`src/rtl/lockin_pkg.sv`:
```
// Shared types and width helpers for the lock-in multichannel controller.
// Used by lockin_ch_sel and lockin_mc_controller.
package lockin_pkg;

   typedef enum logic [2:0] {
      S_IDLE      = 3'd0,
      S_LOAD_CH   = 3'd1,
      S_FETCH     = 3'd2,
      S_WAIT_DATA = 3'd3,
      S_MIX_START = 3'd4,
      S_WAIT_MIX  = 3'd5,
      S_OUTPUT    = 3'd6,
      S_NEXT      = 3'd7
   } state_t;

   function automatic int ch_w(input int n);
      return (n <= 1) ? 1 : $clog2(n);
   endfunction

   function automatic int addr_w(input int d);
      return $clog2(d);
   endfunction

endpackage

```
`src/rtl/lockin_ch_sel.sv`:
```
// Priority encoder: lowest enabled channel, either from index 0 (first=1)
// or strictly above cur (first=0).
module lockin_ch_sel
   import lockin_pkg::*;
#(
   parameter int NUM_CH = 4,
   parameter int CW     = ch_w(NUM_CH)
) (
   input  logic [NUM_CH-1:0] mask,
   input  logic [CW-1:0]     cur,
   input  logic              first,
   output logic [CW-1:0]     idx,
   output logic              found
);

   // Descending scan so the lowest qualifying index wins.
   always_comb begin
      idx   = '0;
      found = 1'b0;
      for (int k = NUM_CH - 1; k >= 0; k--) begin
         if (mask[k] && (first || (k > int'(cur)))) begin
            idx   = CW'(k);
            found = 1'b1;
         end
      end
   end

endmodule

```
`src/rtl/lockin_mc_controller.sv`:
```
// Multichannel lock-in sequencer: buffer -> DDFS -> mixer -> CIC per channel.
// Optional watchdog on DDFS/mixer waits: define LOCKIN_MC_TIMEOUT_EN.
module lockin_mc_controller
   import lockin_pkg::*;
#(
   parameter int BUFFER_DEPTH       = 512,
   parameter int DATA_WIDTH         = 24,
   parameter int FREQUENCY_SIZE_IN  = 13,
   parameter int FREQUENCY_SIZE_OUT = 16,
   parameter int SIN_WIDTH          = 18,
   parameter int NUM_CH             = 4,
   localparam int CW  = ch_w(NUM_CH),
   localparam int AW  = addr_w(BUFFER_DEPTH),
   localparam int MW  = DATA_WIDTH + SIN_WIDTH,
   localparam int FSI = FREQUENCY_SIZE_IN,
   localparam int FSO = FREQUENCY_SIZE_OUT
) (
   input  logic                  clk,
   input  logic                  reset_n,
   input  logic [NUM_CH*FSI-1:0] tuning_words_in,
   input  logic [NUM_CH-1:0]     ch_en_in,
   input  logic                  buffer_ready,
   output logic [AW-1:0]         buffer_addr,
   input  logic [DATA_WIDTH-1:0] buffer_data,
   output logic                  buffer_release,
   output logic [FSO-1:0]        ddfs_tuning_word,
   output logic                  ddfs_phase_clr,
   output logic                  ddfs_sample_en,
   input  logic                  ddfs_valid_out,
   input  logic [SIN_WIDTH-1:0]  ddfs_sine_out,
   input  logic [SIN_WIDTH-1:0]  ddfs_cosine_out,
   output logic                  mixer_start_en,
   output logic [DATA_WIDTH-1:0] mixer_data_in,
   output logic [SIN_WIDTH-1:0]  mixer_sine_in,
   output logic [SIN_WIDTH-1:0]  mixer_cosine_in,
   input  logic [MW-1:0]         mixer_phase_out,
   input  logic [MW-1:0]         mixer_quadrature_out,
   input  logic                  mixer_valid_out,
   output logic [MW-1:0]         cic_phase_in,
   output logic [MW-1:0]         cic_quadrature_in,
   output logic [AW-1:0]         cic_addr_in,
   output logic [CW-1:0]         cic_ch_in,
   output logic                  cic_last_in,
   output logic                  cic_valid_in,
   input  logic                  cic_ready,
   output logic                  busy,
   output logic                  frame_done,
   output logic                  overrun
);

   state_t state_q, state_d;

   logic [NUM_CH*FSI-1:0] sh_words;
   logic [NUM_CH-1:0]     sh_en;
   logic [CW-1:0]         ch;
   logic [AW-1:0]         cnt;
   logic                  br_q, done_q, rel_q, ovr_q;
   logic                  accept, empty, fin, abort;
   logic                  last, wd_hit;
   logic [NUM_CH-1:0]     sel_mask;
   logic                  sel_first;
   logic [CW-1:0]         sel_idx;
   logic                  sel_found;

   assign last      = (cnt == AW'(BUFFER_DEPTH - 1));
   assign sel_first = (state_q == S_IDLE);
   assign sel_mask  = sel_first ? ch_en_in : sh_en;

   lockin_ch_sel #(
      .NUM_CH (NUM_CH),
      .CW     (CW)
   ) u_ch_sel (
      .mask  (sel_mask),
      .cur   (ch),
      .first (sel_first),
      .idx   (sel_idx),
      .found (sel_found)
   );

`ifdef LOCKIN_MC_TIMEOUT_EN
   logic [15:0] wd_q;
   logic        waiting;

   assign waiting = (state_q == S_WAIT_DATA && !ddfs_valid_out) ||
                    (state_q == S_WAIT_MIX && !mixer_valid_out);
   // Fires on the 65535th consecutive cycle without a valid.
   assign wd_hit  = waiting && (wd_q == 16'hFFFE);

   always_ff @(posedge clk) begin
      if (!reset_n) begin
         wd_q <= '0;
      end else if (waiting && !wd_hit) begin
         wd_q <= wd_q + 16'd1;
      end else begin
         wd_q <= '0;
      end
   end
`else
   assign wd_hit = 1'b0;
`endif

   always_ff @(posedge clk) begin
      if (!reset_n) begin
         state_q <= S_IDLE;
      end else begin
         state_q <= state_d;
      end
   end

   always_comb begin
      state_d = state_q;
      accept  = 1'b0;
      empty   = 1'b0;
      fin     = 1'b0;
      abort   = 1'b0;
      case (state_q)
         S_IDLE: begin
            // Ignore ready while the previous release pulse is out.
            if (buffer_ready && !rel_q) begin
               if (sel_found) begin
                  accept  = 1'b1;
                  state_d = S_LOAD_CH;
               end else begin
                  empty = 1'b1;
               end
            end
         end
         S_LOAD_CH:   state_d = S_FETCH;
         S_FETCH:     state_d = S_WAIT_DATA;
         S_WAIT_DATA: if (ddfs_valid_out) state_d = S_MIX_START;
         S_MIX_START: state_d = S_WAIT_MIX;
         S_WAIT_MIX:  if (mixer_valid_out) state_d = S_OUTPUT;
         S_OUTPUT:    if (cic_ready) state_d = S_NEXT;
         S_NEXT: begin
            if (!last) begin
               state_d = S_FETCH;
            end else if (sel_found) begin
               state_d = S_LOAD_CH;
            end else begin
               fin     = 1'b1;
               state_d = S_IDLE;
            end
         end
         default: state_d = S_IDLE;
      endcase
      if (wd_hit) begin
         abort   = 1'b1;
         state_d = S_IDLE;
      end
   end

   always_ff @(posedge clk) begin
      if (!reset_n) begin
         sh_words          <= '0;
         sh_en             <= '0;
         ch                <= '0;
         cnt               <= '0;
         br_q              <= 1'b0;
         done_q            <= 1'b0;
         rel_q             <= 1'b0;
         ovr_q             <= 1'b0;
         mixer_data_in     <= '0;
         mixer_sine_in     <= '0;
         mixer_cosine_in   <= '0;
         cic_phase_in      <= '0;
         cic_quadrature_in <= '0;
         cic_addr_in       <= '0;
         cic_ch_in         <= '0;
         cic_last_in       <= 1'b0;
         cic_valid_in      <= 1'b0;
      end else begin
         br_q   <= buffer_ready;
         done_q <= empty | fin;
         rel_q  <= empty | fin | abort;
         if ((state_q != S_IDLE && buffer_ready && !br_q) || abort) begin
            ovr_q <= 1'b1;
         end
         if (accept) begin
            sh_words <= tuning_words_in;
            sh_en    <= ch_en_in;
            ch       <= sel_idx;
         end
         if (state_q == S_LOAD_CH) begin
            cnt <= '0;
         end
         if (state_q == S_NEXT) begin
            if (!last) begin
               cnt <= cnt + AW'(1);
            end else if (sel_found) begin
               ch <= sel_idx;
            end
         end
         // Address has been stable since FETCH, so buffer_data is valid here.
         if (state_q == S_WAIT_DATA && ddfs_valid_out) begin
            mixer_data_in   <= buffer_data;
            mixer_sine_in   <= ddfs_sine_out;
            mixer_cosine_in <= ddfs_cosine_out;
         end
         if (state_q == S_WAIT_MIX && mixer_valid_out) begin
            cic_phase_in      <= mixer_phase_out;
            cic_quadrature_in <= mixer_quadrature_out;
            cic_addr_in       <= cnt;
            cic_ch_in         <= ch;
            cic_last_in       <= last;
            cic_valid_in      <= 1'b1;
         end
         if (state_q == S_OUTPUT && cic_ready) begin
            cic_valid_in <= 1'b0;
         end
      end
   end

   assign busy             = (state_q != S_IDLE);
   assign ddfs_phase_clr   = (state_q == S_LOAD_CH);
   assign ddfs_sample_en   = (state_q == S_FETCH);
   assign mixer_start_en   = (state_q == S_MIX_START);
   assign buffer_addr      = cnt;
   assign frame_done       = done_q;
   assign buffer_release   = rel_q;
   assign overrun          = ovr_q;
   assign ddfs_tuning_word = FSO'(sh_words[int'(ch)*FSI +: FSI]);

endmodule

```
`config.mk`:
```
export PLATFORM = asap7
export DESIGN_NAME = lockin_mc_controller
export DESIGN_NICKNAME = d
export VERILOG_FILES = /design/src/rtl/lockin_pkg.sv /design/src/rtl/lockin_ch_sel.sv /design/src/rtl/lockin_mc_controller.sv
export SDC_FILE = /design/constraint.sdc
export NUM_CORES = 1
export LEC_CHECK = 0
export ABC_AREA = 1
export BUFFER_PORTS_ARGS = -buffer_cell BUFx2_ASAP7_75t_R
export CAP_MARGIN = 30
export CELL_PAD_IN_SITES_DETAIL_PLACEMENT = 1
export CELL_PAD_IN_SITES_GLOBAL_PLACEMENT = 1
export CORE_ASPECT_RATIO = 1.25
export CORE_MARGIN = 1.2
export CORE_UTILIZATION = 36
export CORNER = BC
export DETAILED_ROUTE_END_ITERATION = 10
export PLACE_DENSITY_LB_ADDON = 0.1
export SLEW_MARGIN = 40
export SYNTH_ARGS = -nofsm -noshare
export SYNTH_HDL_FRONTEND = slang
export SYNTH_SLANG_ARGS = --single-unit
```
`constraint.sdc`:
```
# times in ps, capacitances in fF
create_clock -name clk -period 190 [get_ports clk]
set_input_delay 9.5 -clock clk [delete_from_list [all_inputs] [get_ports clk]]
set_output_delay 9.5 -clock clk [all_outputs]
set_load 1 [all_outputs]
```
======== Word-level counts from Yosys, hierarchy flattened ========
Cells that the tools add are included.
storage, ports and cells
  input port bits ......................... 206
  bits in latches ......................... 0
  memories kept ........................... 0
  RAM bits ................................ 0
  bits in read-only memories .............. 0
  bits in registers ....................... 230
cells by class
  bitwise gates (word level) .............. 2
  reductions and logical operators ........ 19
  $add $sub $neg .......................... 1
  shift operators ......................... 1
  multipliers ............................. 1
  eq/ne operators ......................... 13
  magnitude comparators ................... 3
  divide/modulo/power cells ............... 0
  muxes and demuxes ....................... 32
operators by type and width
  kind                                                                     count
  52-bit by 7-bit indexed part select with 13-bit output                   1
  9-bit two-way mux                                                        3
  3-bit case mux with 8 select lines                                       1
  2-bit two-way mux                                                        9
  3-bit two-way mux                                                        5
  1-bit two-way mux                                                        13
  3-bit == test, second input constant                                     4
  1-bit logical AND                                                        10
  9-bit by 1-bit adder with 9-bit output, second input constant            1
  9-bit == test, second input constant                                     1
  3-bit by 2-bit == test with 1-bit output, second input constant          2
  2-bit by 4-bit multiplier with 6-bit output, second input constant       1
  2-bit inequality test, second input constant                             3
  5-bit AND reduction                                                      1
  2-bit > comparator, first input constant                                 2
  4-bit two-way mux                                                        1
  2-bit by 1-bit inequality test with 1-bit output, second input constant  2
  3-bit by 1-bit == test with 1-bit output, second input constant          1
  3-bit zero test                                                          1
  1-bit logical OR                                                         3
  3-bit nonzero test                                                       1
  1-bit by 2-bit > comparator with 1-bit output, first input constant      1
  1-bit zero test                                                          2
  2-bit OR reduction                                                       1
  other kinds (2)                                                          2

======== Longest topological paths before layout ========
Gate-level depths: netlist of the first run.
  word-level depth ........................ 14
  gate-level depth with buffers ........... 12

======== By module ========
Synthesis of the first run repeated with hierarchy kept, for this count alone.
unflattened totals
  cell total of the unflattened synthesis .. 1,114
  area total of the unflattened synthesis .. 145.304 um^2
by module, submodules not included
  module                instances  seq. area each (um^2)  cells each  area an instance (um^2)
  lockin_mc_controller  1          67.068                 1,096       143.671
  lockin_ch_sel         1          0.000                  18          1.633

======== Worst setup path before layout of the first run ========
OpenSTA, ideal clock, no wires.
  path kind ............................... register to register
  start ................................... reg state_q[1]
  end ..................................... reg sh_words[21]
  library setup time ...................... 15.1 ps
  stages on the path, launching flop included .. 13
  buffers on the path ..................... 3
  slack ................................... -33.5 ps
  arrival time ............................ 208.4 ps
  data required time ...................... 174.9 ps
  cells stage by stage .................... DFFHQNx1 -> BUFx4f -> NAND2x2 -> NOR2x2 -> NAND2x2 -> NAND2x1 -> NAND2x1 -> NOR2x2 -> INVx2 -> NAND2x2 -> BUFx12f -> BUFx6f -> AOI21x1
on the way
  cells in the longest elaborated chain, start to end .. 10
  elaborated cells between the ends (all ways) .. 16
RTL lines
  element                                                       line                                                     source
  start, declared                                               lockin_mc_controller.sv:51                               state_t state_q, state_d;
  start signal, assigned                                        lockin_mc_controller.sv:106                              state_q <= state_d;
  3-bit zero test (*)                                           lockin_mc_controller.sv:66, lockin_mc_controller.sv:116
  4-bit two-way mux / 1-bit logical OR (equally long branches)  lockin_mc_controller.sv:67, lockin_ch_sel.sv:21
  1-bit logical AND                                             lockin_ch_sel.sv:21                                      if (mask[k] && (first || (k > int'(cur)))) begin
  1-bit two-way mux (4 in a row)                                lockin_ch_sel.sv:21
  1-bit two-way mux                                             lockin_mc_controller.sv:120                              if (sel_found) begin
  1-bit two-way mux                                             lockin_mc_controller.sv:119                              if (buffer_ready && !rel_q) begin
  1-bit two-way mux (*)                                         lockin_mc_controller.sv:116                              case (state_q)
  end signal, assigned                                          lockin_mc_controller.sv:179                              sh_words <= tuning_words_in;
  end, declared                                                 lockin_mc_controller.sv:53                               logic [NUM_CH*FSI-1:0] sh_words;
Mark *: on every way between the ends. The rest lies on a longest branch, timed or not.
A chain may end at the register's enable or synchronous reset.

======== Worst setup path in the final report of the first run ========
  start ................................... reg state_q[0]
  end ..................................... reg sh_words[6]
Same word-level chain as after synthesis.

==> results.toml, run 1 <==
[outcome]
status = "complete, but fails checks"
violations_in_the_final_reports = "hold timing, setup timing"

[floorplan]
dieArea_sq_um = 509
die_height_um = 24.9
top_level_ports = 395
initial_utilization_pct = 36.7
dieWidth_um = 20.4
row_count = 82
core_footprint_sq_um = 398

[worst_setup_path]
setup.worst_path.start_class = "flip-flop"
timing.critical_path.to_type = "flip-flop"
cp_num_buf_inv = 2
critical_path.most_common_cell = "NAND2x2"
path_delay_family = "simple AND/OR/NAND/NOR gates"
path_depth = 11
path_max_fanout = 9
r2r_cells = 11
worst-setup-path-type = "reg2reg"
cp.arrival_ps = 281
critical_path_cell_by_cell = "NAND2x2 -> NOR2x2 -> NAND2x2 -> NAND2x1 -> NAND2x1 -> NOR2x2 -> INVx4 -> NAND2x2 -> BUFx4f -> OAI21x1 -> AOI21x1"
req_time_crit_path_ps = 241
cpMaxStageDelayCell = "DFFHQNx2"
delay_of_the_slowest_cell_on_the_worst_path_ps = 54

[timing]
skew_ps = 6.38
finalWorstSetupSlack_ps = -40.7
final-max-slew-violation-count = 0
period_share_pct = 121
totalNegativeSetupSlack_ps = -3676
slew-limit-headroom_pct = 65.6
finalHoldWorstSlack_ps = -7.41
final_hold_viol_count = 9
layout_min_cycle_time_ps = 231
grt_setup_unrepaired = "yes"
fmax_mhz = 4340
worstMarginPinSlew_ps = 110
setup_viol = 228

[cells_and_area]
antenna_cells_inserted = 0
drive_gt1_share_pct = 71.4
final_common_cell = "BUFx2"
synthesis_to_layout_area_growth_pct = 79.4
commonest_cells_after_routing_fill_and_taps_aside = "BUFx2 (1147), DFFHQNx1 (227), OA21x2 (204), INVx1 (187), AOI21x1 (78)"
postLayoutCellArea_sq_um = 262
nets = 2564
post_layout_instance_count_excluding_filler_cells = 2530

[synth]
ys_warn_count = 1
synth_seq_cells = 229
yosysUniqueCellTypes = 29
synth_area_per_inst_sq_um = 0.131
synth.largest_area_cell = "DFFHQNx1"
share_of_synthesized_area_occupied_by_flip_flops_and_latches_pct = 45.7
async_flop_share_pct = 0
main_flop_type_after_synthesis = "DFFHQNx1"
synthTopCellsByArea = "DFFHQNx1 (46%), OA21x2 (14%), NAND2x1 (7.2%)"
syn_inst = 1117
synthDominantCellAreaShare_pct = 45.7
synthesis.area_sq_um = 146

[power_and_ir_drop]
power-per-cell-area_nw_per_um2 = 28100
worst_ir_drop_vdd_uv = 10200
leakage_nw = 193

[detailed_routing]
post-route-drc-count = 0
detailedRoute.firstIterationViolations = 224
drt-pass1-iter-count = 5
vias = 16000
avgViaCountPerCell = 6.34
wl_um = 6730
antenna_violating_nets_post_route = 0
wire_per_inst_um = 2.66

[hold_path]
class_of_the_most_critical_hold_timing_path = "in2reg"
hold-path-cell-count = 4

[placement]
port_buffers = 391
placed_cells_incl_taps = 1662
dpl-instance-area_sq_um = 180
hpwl_um = 3190
gpl.final_weighted_congestion = 0.555

[clock_network]
cts.sink_count = 229
cts.path.max_buffers = 3
tritoncts = "done"
level_count_of_the_clock_h_tree = 1
ctsRootBufferMaster = "BUFx8"
insertion_delay_ps = 62
cts.reportedPaths.clkPinSlew_ps = 13
tritoncts_buffers = 14

[run]
max-cap-violations = 0

[grt]
grt_first_pass_wirelength_um = 7510
grt_max_degree = 60
grt_remaining_overflow = 0
grt_pass1_vias = 13500
globalRouteTotalUtil_pct = 11.6
[report_power, final]
group / total, W / internal [W] / switching [W]
sequential: 0.00267 / 0.00236 / 0.000313
clock: 0.00146 / 0.000776 / 0.000685
combinational: 0.00323 / 0.00168 / 0.00156
[area by class of cell]
class	instances	area, sq um
sequential	229	66.8
timing repair buffer	1306	108
tie	3	0.131
clock buffer	21	5.26
multi-input combinational	608	67.4
fill	3335	136
clock inverter	3	0.525
tap	164	4.78
timing repair inverter	1	0.190
inverter	195	8.92
[per-stage QoR]
stage          utilization, %  setup slack [ps]  total power (W)
2_1_floorplan               -             -31.3          0.00424
3_3_place_gp             45.2             -39.3          0.00485
3_5_place_dp             45.2             -44.1          0.00486
4_1_cts                  57.4             -34.8          0.00698
5_1_grt                  65.9             -44.8          0.00754
6_report                 65.9             -40.7          0.00737
[metal layers]
layer / global-route usage, % / vias to the layer above / wire length, um
M7: 0 / - / 6
M6: 0 / 2 / 0
M5: 3.29 / 2 / 309
M4: 3.65 / 237 / 600
M3: 25.7 / 1038 / 3630
M2: 23.6 / 8659 / 2180
M1: - / 6091 / -
[path summary, 6_finish.rpt]
| kind | startpoint | slack, ps | end |
|---|---|---|---|
| worst max-delay path | state_q[0] | -41 | sh_words[6] |
| worst min-delay path | buffer_data[0] | -7 | mixer_data_in[0] |
| worst max register to register | state_q[0] | -41 | sh_words[6] |
| worst min register to register | sh_words[50] | 38 | sh_words[50] |
[worst min-delay path, cell delays in order]
cell	delay, ps
BUFx2	11
BUFx2	12
BUFx2	12
OA211x2	21
[kinds of logic (layout without fill, tap and decap cells)]
family / Yosys count / after routing / synth area share [%]
XOR/XNOR: 5 / 5 / 0.548
AO/OA/AOI/OAI: 428 / 428 / 32.1
AND/OR/NAND/NOR: 173 / 175 / 10.9
buffers and inverters: 281 / 1526 / 10.7
other: 1 / 3 / 0.0299
flip-flops: 229 / 229 / 45.7
[flip-flops by register name, summed over array words and instances (netlist names)]
signal             flops
cic_ch_in              2
mixer_cosine_in       18
cic_quadrature_in     42
overrun                1
cic_phase_in          42
state_q                3
ch                     2
cic_valid_in           1
mixer_data_in         24
br_q                   1
buffer_addr            9
cic_last_in            1
buffer_release         1
mixer_sine_in         18
sh_en                  3
sh_words              52
cic_addr_in            9
[timing repair]
action,in CTS,in global routing
endpoints found under the setup margin,227,243
gates cloned,42,2
hold endpoints to repair,210,209
resized for setup,232,60
hold buffers,351,422
pin swaps,117,57
setup buffers,26,9
[synthesized netlist by cell type, types with 3 or more instances]
cell / n
AND2x2: 13
AND3x1: 5
AO21x1: 5
AO32x1: 13
AOI211x1: 3
AOI21x1: 78
BUFx2: 70
BUFx3: 7
BUFx6f: 6
DFFHQNx1: 229
INVx1: 193
NAND2x1: 121
NAND2x2: 4
NOR2x1: 20
OA211x2: 62
OA21x2: 204
OAI21x1: 63
OR4x1: 3
XOR2x2: 5
No activity file was read; power rests on OpenSTA's default activity.
==> run 2, diff against run 1 <==
Settings changed: CORE_UTILIZATION 36 to 35, SYNTH_HIERARCHICAL set to 1, SYNTH_MINIMUM_KEEP_SIZE set to 0.
==> results.toml, run 2 <==
[outcome]
status = "complete, but fails checks"
violations_in_the_final_reports = "setup timing"

[worst_setup_path]
path_max_fanout = 15
regToRegEndpoint = "sh_words[0]"
worst-setup-path-type = "reg2reg"
delay_of_the_slowest_cell_on_the_worst_path_ps = 41
path_delay_family = "simple AND/OR/NAND/NOR gates"
worst_flop_to_flop_path_startpoint = "state_q[0]"
req_time_crit_path_ps = 248
r2r_cells = 16
cp.arrival_ps = 326
timing.critical_path.to_type = "flip-flop"
reg2reg_slack_ps = -78
critical_path.most_common_cell = "INVx2"
cp_num_buf_inv = 6
critical_path_cell_by_cell = "AND3x4 -> BUFx6f -> NOR2x2 -> AO21x1 -> AND2x2 -> INVx2 -> OAI21x1 -> INVx2 -> NAND2x2 -> NAND3x1 -> INVx2 -> NAND2x2 -> BUFx3 -> BUFx12f -> NAND2x1 -> OA211x2"
cpMaxStageDelayCell = "DFFHQNx1"
setup.worst_path.start_class = "flip-flop"

[cells_and_area]
post_layout_instance_count_excluding_filler_cells = 2357
commonest_cells_after_routing_fill_and_taps_aside = "BUFx2 (1039), DFFHQNx1 (230), OA21x2 (198), INVx1 (179), OA211x2 (118)"
antenna_cells_inserted = 0
nets = 2392
postLayoutCellArea_sq_um = 241
drive_gt1_share_pct = 71.3
final_common_cell = "BUFx2"
reg_top3 = "sh_words: 52 flops, cic_phase_in: 42 flops, cic_quadrature_in: 42 flops"
max_flop_register = "sh_words"
filler_cell_count = 3236
utilization_pct = 59.2
synthesis_to_layout_area_growth_pct = 65.7
max_ffs_per_register = 52

[floorplan]
core_footprint_sq_um = 407
top_level_ports = 395
row_count = 83
dieArea_sq_um = 519
die_height_um = 25.2
initial_utilization_pct = 35.7
dieWidth_um = 20.6

[hold_path]
class_of_the_most_critical_hold_timing_path = "in2reg"
worst_hold_startpoint = "tuning_words_in[36]"
hold_end = "sh_words[36]"
hold-path-cell-count = 5

[synth]
synthDominantCellAreaShare_pct = 46.2
synth.largest_area_cell = "DFFHQNx1"
synth_seq_cells = 230
synth.most_common_cell = "DFFHQNx1"
main_flop_type_after_synthesis = "DFFHQNx1"
yosysUniqueCellTypes = 27
ys_top_cells_by_count = "DFFHQNx1 (230), OA21x2 (198), INVx1 (184)"
synthesis.area_sq_um = 145
syn_inst = 1114
ys_warn_count = 33
synth_area_per_inst_sq_um = 0.130
async_flop_share_pct = 0
share_of_synthesized_area_occupied_by_flip_flops_and_latches_pct = 46.2
synthTopCellsByArea = "DFFHQNx1 (46%), OA21x2 (14%), OA211x2 (9.5%)"

[placement]
dpl-instance-area_sq_um = 177
port_buffers = 391
gpl.final_weighted_congestion = 0.550
hpwl_um = 3060
placed_cells_incl_taps = 1640

[timing]
worstMarginPinSlew_ps = 104
finalWorstSetupSlack_ps = -78.3
final_hold_viol_count = 0
grt_setup_unrepaired = "yes"
layout_min_cycle_time_ps = 268
slew-limit-headroom_pct = 67.5
setup_viol = 139
fmax_mhz = 3730
totalNegativeSetupSlack_ps = -5193
period_share_pct = 141
finalHoldWorstSlack_ps = 2.80
skew_ps = 4.91
final-max-slew-violation-count = 0

[power_and_ir_drop]
power.switching_fraction_pct = 31.8
clkPwrFrac_pct = 19.6
power-per-cell-area_nw_per_um2 = 30100
worst_ir_drop_vdd_uv = 14100
leakage_nw = 167
internal-power_w = 0.00495
net_switching_power_w = 0.00231
power_frac_seq_pct = 35.8
p_comb_share_pct = 44.6

[grt]
grt_max_degree = 69
grt_remaining_overflow = 0
globalRouteTotalUtil_pct = 10.3
grt_first_pass_wirelength_um = 7000
grt_pass1_vias = 12600

[clock_network]
tritoncts_buffers = 14
cts.reportedPaths.clkPinSlew_ps = 13
insertion_delay_ps = 62
cts.path.max_buffers = 3
ctsRootBufferMaster = "BUFx8"
level_count_of_the_clock_h_tree = 1
tritoncts = "done"
cts.sink_count = 230

[detailed_routing]
post-route-drc-count = 0
wire_per_inst_um = 2.42
wl_um = 5710
avgViaCountPerCell = 6.32
drt-pass1-iter-count = 4
antenna_violating_nets_post_route = 0
detailedRoute.firstIterationViolations = 269
vias = 14900

[run]
max-cap-violations = 0
==> run 2: changes by cell type after synthesis, moves of 6 or more <==
cell and change:
OAI21x1 -55, AO32x1 -13, NOR2x1 +6, INVx1 -9, AND2x2 -8, AO21x1 +57
AOI21x1 -66, NAND2x1 +30, OA211x2 +56, BUFx12f +7, BUFx2 -11, OA21x2 -6
==> run 2: timing repair <==
item / 4_1_cts / 5_1_grt
gates cloned: 7 / 14
hold endpoints to repair: 211 / 208
setup endpoints to repair: 80 / 241
setup buffers: 22 / 11
hold buffers: 339 / 308
gates resized for setup: 43 / 108
pin swaps: 16 / 48
==> run 2: cell type report <==
class | instances | area, sq um | area share [%]
timing repair buffer | 1140 | 90.5 | 37.6
multi-input combinational | 604 | 64.3 | 26.7
tie | 3 | 0.131 | 0.0545
tap | 166 | 4.84 | 2.01
sequential | 230 | 67.1 | 27.8
clock buffer | 21 | 5.29 | 2.20
inverter | 193 | 8.72 | 3.62
==> run 2: worst max path at each step <==
| stage | endpoint | start | slack, ps | cells after the start |
|---|---|---|---|---|
| after floorplan | sh_words[17] | state_q[2] | -97 | 17 |
| after global placement | sh_words[36] | state_q[1] | -79 | 14 |
| after detailed placement | sh_words[36] | state_q[2] | -82 | 14 |
| after CTS | sh_words[45] | state_q[0] | -76 | 16 |
| after global routing | sh_words[0] | state_q[0] | -89 | 16 |
| final | sh_words[0] | state_q[0] | -78 | 16 |
==> run 2: power groups by stage <==
| stage | clock, W | sequential (W) | combinational (W) |
|---|---|---|---|
| 2_1_floorplan | 0 | 0.00261 | 0.00187 |
| 3_3_place_gp | 0 | 0.00264 | 0.00236 |
| 3_5_place_dp | 0 | 0.00263 | 0.00239 |
| 4_1_cts | 0.00145 | 0.00258 | 0.00290 |
| 5_1_grt | 0.00148 | 0.00261 | 0.00336 |
| 6_report | 0.00142 | 0.00260 | 0.00323 |
==> run 2: logic make-up (layout without fill, tap and decap cells) <==
family | after synthesis | in the layout | synth area share [%]
AO/OA/AOI/OAI | 399 | 399 | 28.8
AND/OR/NAND/NOR | 205 | 205 | 13.1
other | 1 | 3 | 0.0301
buffers and inverters | 279 | 1354 | 11.9
flip-flops | 230 | 230 | 46.2
==> run 2: per-stage QoR <==
stage / setup WS [ps] / total power, W
2_1_floorplan: -97.5 / 0.00448
3_3_place_gp: -79.4 / 0.00500
3_5_place_dp: -81.8 / 0.00502
4_1_cts: -76.3 / 0.00692
5_1_grt: -89.0 / 0.00745
6_report: -78.3 / 0.00725
==> run 2: worst register-to-register path, stage by stage (launching register included) <==
cell and delay [ps]:
DFFHQNx1 41, AND3x4 24, BUFx6f 15, NOR2x2 5
AO21x1 16, AND2x2 16, INVx2 6, OAI21x1 10
INVx2 9, NAND2x2 8, NAND3x1 18, INVx2 9
NAND2x2 11, BUFx3 19, BUFx12f 20, NAND2x1 11
OA211x2 27
==> run 2: routing by layer <==
layer | wire, um | vias up | track usage, % | part of all wire, %
M7 | 0 | - | 0 | 0
M1 | - | 5744 | - | -
M2 | 2100 | 8034 | 23.2 | 37
M3 | 2820 | 944 | 20.2 | 49
M6 | 0 | 0 | 0 | 0
M5 | 182 | 0 | 2.51 | 3.2
M4 | 611 | 173 | 4.66 | 11
==> run 3, diff against run 2 <==
Settings changed: PLACE_DENSITY set to 0.88, PLACE_DENSITY_LB_ADDON 0.1 to unset.
==> results.toml, run 3 (synthesis results as in run 2) <==
[outcome]
status = "complete, but fails checks"
violations_in_the_final_reports = "setup timing"

[placement]
hpwl_um = 3060
port_buffers = 391
gpl.final_weighted_congestion = 0.546
placed_cells_incl_taps = 1646

[grt]
grt_first_pass_wirelength_um = 8040
grt_pass1_vias = 13800
m3_usage_pct = 27.5
grt_max_degree = 47
grt.busiest_layer = "M3"
globalRouteTotalUtil_pct = 12.1
grt_remaining_overflow = 0
global_route.usage.m4_pct = 3.51
grt_use_m2_pct = 23.6

[floorplan]
row_count = 83
die_height_um = 25.2
initial_utilization_pct = 35.7
core_footprint_sq_um = 407
dieArea_sq_um = 519
top_level_ports = 395
dieWidth_um = 20.6

[timing]
period_share_pct = 141
finalWorstSetupSlack_ps = -78.7
final-max-slew-violation-count = 0
layout_min_cycle_time_ps = 269
fmax_mhz = 3720
grt_setup_unrepaired = "yes"
worstMarginPinSlew_ps = 88.2
final_hold_viol_count = 0
setup_viol = 240
slew-limit-headroom_pct = 72.4
skew_ps = 5.71

[clock_network]
insertion_delay_ps = 63
ctsRootBufferMaster = "BUFx8"
cts.path.max_buffers = 3
tritoncts = "done"
level_count_of_the_clock_h_tree = 1
cts.sink_count = 230
tritoncts_buffers = 14
cts.reportedPaths.clkPinSlew_ps = 17

[detailed_routing]
drt-pass1-iter-count = 4
avgViaCountPerCell = 6.69
wl_um = 7020
post-route-drc-count = 0
wire_per_inst_um = 2.92
antenna_violating_nets_post_route = 0
detailedRoute.firstIterationViolations = 276
vias = 16100

[cells_and_area]
drive_gt1_share_pct = 72.3
filler_cell_count = 3207
nets = 2436
multi_input_gate_area_in_the_final_layout_sq_um = 65.2
synthesis_to_layout_area_growth_pct = 73.4
max_ffs_per_register = 52
area.sequential_sq_um = 67.1
reg_top3 = "sh_words: 52 flops, cic_phase_in: 42 flops, cic_quadrature_in: 42 flops"
post_layout_instance_count_excluding_filler_cells = 2404
commonest_cells_after_routing_fill_and_taps_aside = "BUFx2 (990), DFFHQNx1 (230), OA21x2 (198), INVx1 (177), OA211x2 (118)"
final_common_cell = "BUFx2"
max_flop_register = "sh_words"
antenna_cells_inserted = 0

[worst_setup_path]
r2r_cells = 15
path_max_fanout = 7
worst-setup-path-type = "reg2reg"
cp.arrival_ps = 328
setup.worst_path.start_class = "flip-flop"
req_time_crit_path_ps = 250
timing.critical_path.to_type = "flip-flop"
reg2reg_slack_ps = -79

[power_and_ir_drop]
power-per-cell-area_nw_per_um2 = 30900
power_w = 0.00778
leakage_nw = 186
worst_ir_drop_vdd_uv = 14200

[hold_path]
class_of_the_most_critical_hold_timing_path = "in2reg"
hold-path-cell-count = 5

[run]
max-cap-violations = 0
run 3: cell types whose count changed in the layout (fill, tap and decap cells not counted), sizes merged:
cell,previous run,this run
NAND2,155,157
INV,193,196
BUF,1161,1201
CKINVDC,0,2
run 3: through the flow:
| step | area (sq um) | setup slack, ps | utilization [%] | setup TNS (ps) | hold WS (ps) |
|---|---|---|---|---|---|
| 6_report | 252 | -78.7 | 62.0 | -6294 | 0.493 |
| 3_3_place_gp | 176 | -76.8 | 43.4 | -4424 | 30.2 |
| 5_1_grt | 252 | -88.2 | 62.0 | -7924 | -2.69 |
| 4_1_cts | 220 | -65.6 | 54.1 | -4971 | -30.7 |
| 2_1_floorplan | 146 | -97.5 | - | -5756 | 12.5 |
| 3_5_place_dp | 176 | -82.0 | 43.4 | -4743 | 30.4 |
run 3: report_power, final:
group	switching (W)	internal [W]	leakage [nW]
Combinational	0.00160	0.00206	143
Sequential	0.000257	0.00237	37.8
Clock	0.000696	0.000797	5.51
Total	0.00255	0.00523	186
run 3: worst paths after layout:
path | start | to
worst min-delay path | tuning_words_in[30] | sh_words[30]
worst max register to register | state_q[2] | sh_words[31]
worst max-delay path | state_q[2] | sh_words[31]
worst min register to register | cic_quadrature_in[39] | cic_quadrature_in[39]
run 3: per-layer routing:
metal	part of all wire (%)	wire, um
M3	53	3740
M7	0.057	4
M5	6.0	418
M4	9.4	660
M2	31	2200
M6	0	0
run 3: area by class of cell:
type / instances / area share, %
inverter: 193 / 3.54
tap: 166 / 1.92
tie: 3 / 0.0521
sequential: 230 / 26.6
timing repair buffer: 1180 / 39.5
clock inverter: 3 / 0.283
clock buffer: 21 / 2.13
multi-input combinational: 606 / 25.9
timing repair inverter: 2 / 0.0868
run 3: critical path: stages, from the launching register on:
cell and delay [ps]:
DFFHQNx1 42, AND3x4 30, NOR2x2 8, AO21x1 16, AND2x2 16, INVx2 7, OAI21x1 11, INVx2 9
NAND2x2 8, NAND3x1 16, INVx2 11, NAND2x2 13, BUFx6f 19, BUFx12f 16, NAND2x1 7, OA211x2 27
run 3: timing repair:
action | in CTS | in global routing
pin swaps | 33 | 93
endpoints found under the hold margin | 216 | 211
setup buffers | 32 | 46
cloned | 23 | 27
resized for setup | 157 | 155
setup endpoints to repair | 129 | 240
hold buffers | 345 | 268
